### config.mk
export PLATFORM = asap7
export DESIGN_NAME = mem_arbiter
export DESIGN_NICKNAME = d
export VERILOG_FILES = /design/src/rtl/mem_arbiter.sv
export SDC_FILE = /design/constraint.sdc
export NUM_CORES = 1
export LEC_CHECK = 0
export BUFFER_PORTS_ARGS = -buffer_cell BUFx2_ASAP7_75t_R
export CAP_MARGIN = 40
export CORE_AREA = 1 1 24.6 24.8
export CORNER = TC
export CTS_CLUSTER_DIAMETER = 15
export DETAILED_ROUTE_END_ITERATION = 10
export DIE_AREA = 0 0 25.6 25.8
export PLACE_DENSITY = 0.83
export SKIP_CTS_REPAIR_TIMING = 1
export SLEW_MARGIN = 10
export SYNTH_ARGS = -nofsm -noshare
export SYNTH_HDL_FRONTEND = slang
export SYNTH_SLANG_ARGS = --single-unit
### constraint.sdc
# times in ps, capacitances in fF
create_clock -name clk -period 3960 [get_ports clk]
set_clock_uncertainty 5 [all_clocks]
set_input_delay 792 -clock clk [delete_from_list [all_inputs] [get_ports clk]]
set_output_delay 792 -clock clk [all_outputs]
set_load 1 [all_outputs]
### src/rtl/mem_arbiter.sv
// Shares one main-memory line port between the I-fetch and D-access miss paths.
// Define MEMARB_RR_EN for round-robin arbitration; otherwise D has fixed priority over I.
module mem_arbiter #(
    parameter int LINE_W  = 128,
    parameter int ADDR_W  = 32,
    parameter int TIMEOUT = 64
) (
    input  logic              clk,
    input  logic              reset,
    input  logic              i_req,
    input  logic [ADDR_W-1:0] i_addr,
    output logic              i_ack,
    output logic [LINE_W-1:0] i_rdata,
    input  logic              d_req,
    input  logic              d_we,
    input  logic [ADDR_W-1:0] d_addr,
    input  logic [LINE_W-1:0] d_wdata,
    output logic              d_ack,
    output logic [LINE_W-1:0] d_rdata,
    output logic              mem_req,
    output logic              mem_we,
    output logic [ADDR_W-1:0] mem_addr,
    output logic [LINE_W-1:0] mem_wdata,
    input  logic [LINE_W-1:0] mem_rdata,
    input  logic              mem_ready,
    output logic              pipe_stall,
    output logic              timeout_err
);

    // state  | meaning
    // IDLE   | waiting for a request; arbitrates I vs D
    // BUSY_I | I line read outstanding at memory
    // BUSY_D | D line read/write outstanding at memory
    // RESP   | ack pulse cycle; requests are not sampled
    localparam logic [1:0] IDLE   = 2'd0;
    localparam logic [1:0] BUSY_I = 2'd1;
    localparam logic [1:0] BUSY_D = 2'd2;
    localparam logic [1:0] RESP   = 2'd3;

    localparam int WDOG_W = (TIMEOUT > 1) ? $clog2(TIMEOUT) : 1;
    localparam logic [WDOG_W-1:0] WDOG_LAST = WDOG_W'((TIMEOUT > 0) ? TIMEOUT - 1 : 0);

    logic [1:0]        state;
    logic [WDOG_W-1:0] wdogCnt;
    logic              grantD;
    logic              wdogExpired;

`ifdef MEMARB_RR_EN
    logic lastWasI;
    assign grantD = d_req & (~i_req | lastWasI);
`else
    assign grantD = d_req;
`endif

    // Counter sits at TIMEOUT-1 during the TIMEOUT-th BUSY cycle; expiry fires on that edge.
    assign wdogExpired = (TIMEOUT != 0) && (wdogCnt == WDOG_LAST);

    assign pipe_stall = (i_req & ~i_ack) | (d_req & ~d_ack);

    always_ff @(posedge clk or posedge reset) begin
        if (reset) begin
            state       <= IDLE;
            wdogCnt     <= '0;
            i_ack       <= 1'b0;
            i_rdata     <= '0;
            d_ack       <= 1'b0;
            d_rdata     <= '0;
            mem_req     <= 1'b0;
            mem_we      <= 1'b0;
            mem_addr    <= '0;
            mem_wdata   <= '0;
            timeout_err <= 1'b0;
`ifdef MEMARB_RR_EN
            lastWasI    <= 1'b1;
`endif
        end else begin
            i_ack <= 1'b0;
            d_ack <= 1'b0;
            case (state)
                IDLE: begin
                    if (i_req | d_req) begin
                        mem_req <= 1'b1;
                        wdogCnt <= '0;
                        if (grantD) begin
                            state     <= BUSY_D;
                            mem_we    <= d_we;
                            mem_addr  <= d_addr;
                            mem_wdata <= d_wdata;
                        end else begin
                            state     <= BUSY_I;
                            mem_we    <= 1'b0;
                            mem_addr  <= i_addr;
                            mem_wdata <= '0;
                        end
`ifdef MEMARB_RR_EN
                        lastWasI <= ~grantD;
`endif
                    end
                end
                BUSY_I, BUSY_D: begin
                    if (mem_ready || wdogExpired) begin
                        state   <= RESP;
                        mem_req <= 1'b0;
                        mem_we  <= 1'b0;
                        if (!mem_ready) begin
                            timeout_err <= 1'b1;
                        end
                        // A completed write returns an all-zero line to the D side.
                        if (state == BUSY_I) begin
                            i_ack   <= 1'b1;
                            i_rdata <= mem_ready ? mem_rdata : '0;
                        end else begin
                            d_ack   <= 1'b1;
                            d_rdata <= (mem_ready && !mem_we) ? mem_rdata : '0;
                        end
                    end else begin
                        wdogCnt <= wdogCnt + WDOG_W'(1);
                    end
                end
                RESP: begin
                    state <= IDLE;
                end
                default: begin
                    state <= IDLE;
                end
            endcase
        end
    end

endmodule

Yosys cells after proc, flatten, opt, wreduce, memory -nomap -nowiden
Cells that the tools add are included.
- register bits: 429
- bits in latches: 0
- memory bits (writable): 0
- bits in read-only memories: 0
- bits of input ports: 326
- output and inout bits: 422
- word-level logic and storage cells: 63
- memories kept: 0
- add/subtract/negate cells: 1
- multiply operators: 0
- divide/modulo/power cells: 0
- magnitude comparators: 0
- eq/ne operators: 7
- shift operators: 0
- multiplexer cells: 23
- bitwise gates (word level): 8
- reductions and logical operators: 13
- operators with widths (kind ; number):
    2-to-1 mux 128 bit ; 3
    2-to-1 mux 32 bit ; 1
    AND reduction 3 bit ; 5
    2-to-1 mux 6 bit ; 2
    case mux 6 bit (2 select lines) ; 1
    2-to-1 mux 1 bit ; 10
    adder 6 x 1 -> 6 bit (second input constant) ; 1
    equality test 6 bit (second input constant) ; 1
    2-to-1 mux 2 bit ; 3
    inequality test 2 bit (second input constant) ; 3
    case mux 2 bit (3 select lines) ; 1
    equality test 2 bit (second input constant) ; 2
    NOT 1 bit ; 4
    case mux 1 bit (2 select lines) ; 2
    AND reduction 2 bit ; 2
    bitwise AND 1 bit ; 2
    equality test 2 x 1 -> 1 bit (second input constant) ; 1
    logical NOT 2 bit ; 1
    bitwise OR 1 bit ; 2
    nonzero test 2 bit ; 1
    OR reduction 2 bit ; 1
    logical AND 1 bit ; 1
    logical NOT 1 bit ; 1
    logical OR 1 bit ; 1

Depth between registers and ports, before layout
Gate-level depths: netlist of the first run.
- word-level depth: 4
- depth in mapped cells: 7
- gate-level depth less buffers: 5

Worst setup path before layout of the first run
Ideal clock, no wire load.
- path kind: input to output
- from: input d_req
- to: output pipe_stall
- data arrival time: 874.9 ps
- data required time: 3163.0 ps
- path slack: 2288.1 ps
- stages: 3
- cell sequence: BUFx2 BUFx2 AO22x1
- longest elaborated chain between the ends: 2
- RTL lines (element ; RTL line ; RTL):
    start: declaration ; 14 ; input logic d_req,
    bitwise AND 1 bit ; 58 ; assign pipe_stall = (i_req & ~i_ack) | (d_req & ~d_ack);
    bitwise OR 1 bit ; 58 ;
    end: declaration ; 26 ; output logic pipe_stall,
Every way passes these cells.

Final worst setup path of the first run
Ends and elaborated chain as after synthesis.

==> results of run 1 <==
-- placed cells by master, fill, tap and decap left out --
master          n
OR3x1           3
AO32x1        129
TIEHIx1       429
XOR2x2          1
BUFx16f        28
AOI221x1        2
NOR2x1          2
INVx3           2
AOI21x1        32
BUFx8          10
OAI21x1         4
INVx1         461
BUFx3          14
INVx6           1
BUFx10          3
CKINVDCx14      1
INVx4           3
AND4x1          1
BUFx2         749
INVx2           2
OR4x1           3
AND3x1          1
CKINVDCx6p67    1
XNOR2x2         1
AO22x2        210
BUFx6f          2
AND2x2          3
OAI22x1         1
OA211x2        33
DFFASRHQNx1   429
OR2x2           4
NAND2x1        36
AO21x1          8
OA22x2          1
AO22x1         48
OA21x2          4
-- registers in the layout, indices dropped and copies added, names as in the netlist --
name and count:
d_ack 1, d_rdata 128, i_ack 1, i_rdata 128
mem_addr 32, mem_req 1, mem_wdata 128, mem_we 1
state 2, timeout_err 1, wdogCnt 6
-- critical path, stage by stage --
cell and delay (ps):
BUFx3 63, AO22x1 55, BUFx2 22
-- cell families after synthesis --
kind of cell / after synthesis / synth area share, %
AOI/OAI and AO/OA: 472 / 23.8
xor gates and xnor gates: 2 / 0.123
buffers and inverters: 578 / 11.7
DFF: 429 / 62.6
other: 1 / 0.0168
and+or+nand+nor: 53 / 1.81
-- layer usage --
| layer | part of all wire, % | vias up | global-route usage, % |
|---|---|---|---|
| M7 | 0.12 | - | 0.101 |
| M6 | 0.46 | 14 | 0.575 |
| M5 | 9.2 | 24 | 6.99 |
| M4 | 20 | 509 | 8.35 |
| M3 | 44 | 2223 | 24.0 |
| M2 | 27 | 10700 | 26.2 |
| M1 | - | 6870 | - |
-- worst max path at each step --
stage	cells past startpoint	endpoint	startpoint
3_3_place_gp	3	pipe_stall	d_req
4_1_cts	3	pipe_stall	d_req
5_1_grt	3	pipe_stall	d_req
6_report	3	pipe_stall	d_req
2_1_floorplan	1	d_ack	reset
3_5_place_dp	3	pipe_stall	d_req
-- layout make-up --
cell class,count,area [um2],share of cell area [%]
tie,429,18.8,5.48
sequential,429,163,47.5
multi-input combinational,527,66.8,19.5
timing repair buffer,769,58.0,17.0
inverter,464,20.4,5.95
tap,174,5.07,1.48
clock inverter,7,1.20,0.349
clock buffer,37,9.43,2.76
-- report_power, final --
group          internal, mW  switching, mW  total [mW]
clock network        0.0506         0.0455      0.0962
registers             0.201         0.0200       0.221
logic                 0.120          0.123       0.244
-- synthesized netlist by cell type --
cell type	n	share of area, %
NAND2x1	36	1.2
AO32x1	129	5.8
NOR2x1	2	0.067
INVx2	1	0.022
BUFx3	2	0.067
DFFASRHQNx1	429	63
BUFx6f	23	1.3
AND3x1	1	0.034
AO22x2	210	12
OR2x2	4	0.13
XNOR2x2	1	0.062
OAI22x1	1	0.056
OA211x2	33	1.5
TIEHIx1	1	0.017
INVx1	463	7.8
OR4x1	3	0.12
OAI21x1	4	0.18
AO22x1	48	2.4
OA22x2	1	0.056
AND2x2	3	0.10
AND4x1	1	0.039
AO21x1	8	0.27
OR3x1	3	0.10
AOI221x1	2	0.16
AOI21x1	32	1.4
OA21x2	4	0.16
XOR2x2	1	0.062
BUFx2	89	2.5
==> impl_metrics.tcl, run 1 <==
set metrics [dict create \
    status "finished with violations" \
    violations "slew limit" \
    post-place-ws_ps 2215 \
    insertion_delay_ps 101 \
    place_area_um2 331 \
    core_area_um2 553 \
    wl_m2_mm 2.00 \
    arrival_ps 945 \
    clk_path_buf_depth 3 \
    cts_max_level 1 \
    track_usage_pct 13.1 \
    ys_seq_area_share_pct 62.6 \
    setup_slack_ps 2218 \
    insertedDiodeCount 0 \
    p_total_mw 0.561 \
    nFillCells 2470 \
    worstMarginPinSlew_ps 477 \
    rsz0062_at_grt "no" \
    cp_data_required_time_ps 3163 \
    p_per_area_nw_per_um2 1640 \
    cts_tree "done" \
    syn_inst 1535 \
    grt_pass1_wl_mm 11.0 \
    fin_util_pct 61.9 \
    post-route-period-util_pct 44.0 \
    cp_max_fo 75 \
    fp.dieW_um 25.6 \
    initial_core_util_pct 47.0 \
    initialDrtViolationCount 559 \
    fmax_mhz 574 \
    numCtsBuffers 24 \
    hold_class "flip-flop to flip-flop" \
    synth_area_um2 260 \
    reg2reg_setup_slack_ps 3483 \
    crit_type "input port to output port" \
    tns_ps 0 \
    first_pass_iters 4 \
    hold_violations 0 \
    place_inst 2791 \
    routed_wl_mm 7.46 \
    maxSlewHeadroom_pct -49.0 \
    reg2reg_depth 5 \
    clock_sinks 429 \
    clk_pin_slew_ps 17 \
    stdcell_count 2836 \
    whs_ps 52.8 \
    fp.dieArea_um2 660 \
    holdPathStages 1 \
    areaGrowthSynthToFinish_pct 31.7 \
    die_h_um 25.8 \
    peakVddDrop_uv 611 \
    root_buffer "BUFx8" \
    drive_gt1_share_pct 40.3 \
    num_io_pins 748 \
    yosys.cell_types.count 28 \
    drv_slew 98 \
    port_buffers 747 \
    whs_endpoint "mem_addr[9]" \
    place_congestion 0.632 \
    grt_max_degree 132 \
    leakage_nw 210 \
    dp_hpwl_mm 5.57 \
    vias_per_cell 7.17 \
    num_vias 20300 \
    post-route-drc-count 0 \
    startpoint_type "input port" \
    ys_warn_count 1 \
    critPathCaptureType "output port" \
    max-cap-violations 0 \
    min_period_ps 1742 \
    setup_violations 0 \
    grt_overflow 0 \
    num_rows 87 \
    ant_nets 0 \
    wl_per_cell_um 2.63 \
    fin_area_um2 342 \
    rr_endpoint "i_rdata[19]" \
    r2r-start "wdogCnt[2]" \
    fin_nets 2970 \
    wl_m3_mm 3.25 \
    m4_length_mm 1.47 \
    min_from "mem_addr[9]" \
    postSynthRegisterBits 429 \
    grt_pass1_vias 18700 \
    avgSynthCellArea_um2 0.169 \
]
No activity file was read; power rests on OpenSTA's default activity.
==> inputs of run 2 (changes only) <==
Clock period 3960 ps to 1620 ps, I/O delays scaled along.
==> run 2 against run 1 <==
Effect of this change: the run now ends clean; flip-flop and latch count is the same; register-to-register slack worse by 2300 ps; global-route usage is essentially flat; wire length rose by 0.68%; via count fell by 0.40%; setup slack got worse by 1400 ps; final cell count is the same; critical path type unchanged; largest cell class unchanged.
==> impl_metrics.tcl, run 2 (synthesized netlist as in run 1, its figures left out) <==
set metrics [dict create \
    status "completed" \
    wl_per_cell_um 2.65 \
    dp_hpwl_mm 5.69 \
    first_pass_iters 4 \
    tns_ps 0 \
    grt_util_m3_pct 24.2 \
    post-route-drc-count 0 \
    setup_violations 0 \
    num_vias 20300 \
    reg_top3 "d_rdata x128, i_rdata x128, mem_wdata x128" \
    port_buffers 747 \
    use_m2_pct 26.1 \
    ant_nets 0 \
    place_congestion 0.633 \
    final_common_cell "BUFx2" \
    crit_type "input port to output port" \
    track_usage_pct 13.2 \
    cp_max_fo 43 \
    place_inst 2792 \
    num_rows 87 \
    drive_gt1_share_pct 40.3 \
    drv_slew 0 \
    place_area_um2 332 \
    leakage_nw 210 \
    fmax_mhz 1290 \
    die_h_um 25.8 \
    post-route-period-util_pct 47.8 \
    rsz0062_at_grt "no" \
    cp_data_required_time_ps 1291 \
    grt_overflow 0 \
    fp.dieArea_um2 660 \
    cts_max_level 1 \
    peakVddDrop_uv 1380 \
    clk_path_buf_depth 3 \
    wl_m2_mm 1.94 \
    stdcell_count 2836 \
    num_io_pins 748 \
    hold_class "flip-flop to flip-flop" \
    wl_m3_mm 3.32 \
    max-cap-violations 0 \
    fin_area_um2 342 \
    p_total_mw 1.35 \
    initial_core_util_pct 47.0 \
    critPathCaptureType "output port" \
    clk_pin_slew_ps 16 \
    min_period_ps 774 \
    most-common-layout-cells "BUFx2, INVx1, DFFASRHQNx1, TIEHIx1, AO22x2" \
    core_area_um2 553 \
    grt_pass1_wl_mm 10.9 \
    startpoint_type "input port" \
    insertion_delay_ps 97 \
    use_m4_pct 8.78 \
    clock_sinks 429 \
    vias_per_cell 7.14 \
    insertedDiodeCount 0 \
    numCtsBuffers 23 \
    root_buffer "BUFx8" \
    maxSlewHeadroom_pct 21.8 \
    routed_wl_mm 7.51 \
    arrival_ps 445 \
    m4_length_mm 1.56 \
    grt_pass1_vias 18500 \
    grt_max_degree 134 \
    fin_nets 2971 \
    worstMarginPinSlew_ps 250 \
    top_usage_layer "M2" \
    cts_tree "done" \
    initialDrtViolationCount 618 \
    fp.dieW_um 25.6 \
    hold_violations 0 \
    p_per_area_nw_per_um2 3960 \
    areaGrowthSynthToFinish_pct 31.6 \
    fin_util_pct 61.8 \
]
[run 2: critical path: stages]
cell	delay [ps]
BUFx3	48
AO22x1	44
BUFx2	21
[run 2: metal layers]
layer / part of all wire, % / up-vias
M3: 44 / 2233
M5: 8.7 / 12
M2: 26 / 10700
M7: 0.053 / -
M1: - / 6871
M6: 0.31 / 8
M4: 21 / 484
[run 2: cell type report]
class                   instances  area [um2]
tie cells                     429        18.8
inverters                     464        20.4
clock inverters                 7       0.627
repair buffers                771        58.8
fillers                      2496         211
flip-flops and latches        429         163
well taps                     174        5.07
multi-input cells             527        66.8
clock buffers                  35        8.68
[run 2: final timing paths]
kind                              startpoint             to  slack, ps  cells after the start
worst max-delay path                   d_req     pipe_stall        846                      3
worst min-delay path            mem_addr[23]   mem_addr[23]         53                      1
worst max register to register    wdogCnt[0]    i_rdata[35]       1180                      5
worst min register to register  mem_addr[23]   mem_addr[23]         53                      1
max in group asynchronous              reset     wdogCnt[4]       1047                      5
min in group asynchronous              reset  mem_wdata[96]        255                      2
[run 2: stage by stage]
step	hold slack, ps	setup slack (ps)
3_5_place_dp	52.9	851
5_1_grt	54.7	843
3_3_place_gp	53.2	850
6_report	52.6	846
2_1_floorplan	51.0	95.4
4_1_cts	52.8	852
[run 2: power breakdown]
| group | switching (mW) | leakage [nW] | internal [mW] | total (mW) |
|---|---|---|---|---|
| clock network | 0.107 | 14.0 | 0.113 | 0.220 |
| logic | 0.300 | 125 | 0.291 | 0.592 |
| registers | 0.0496 | 71.4 | 0.491 | 0.541 |
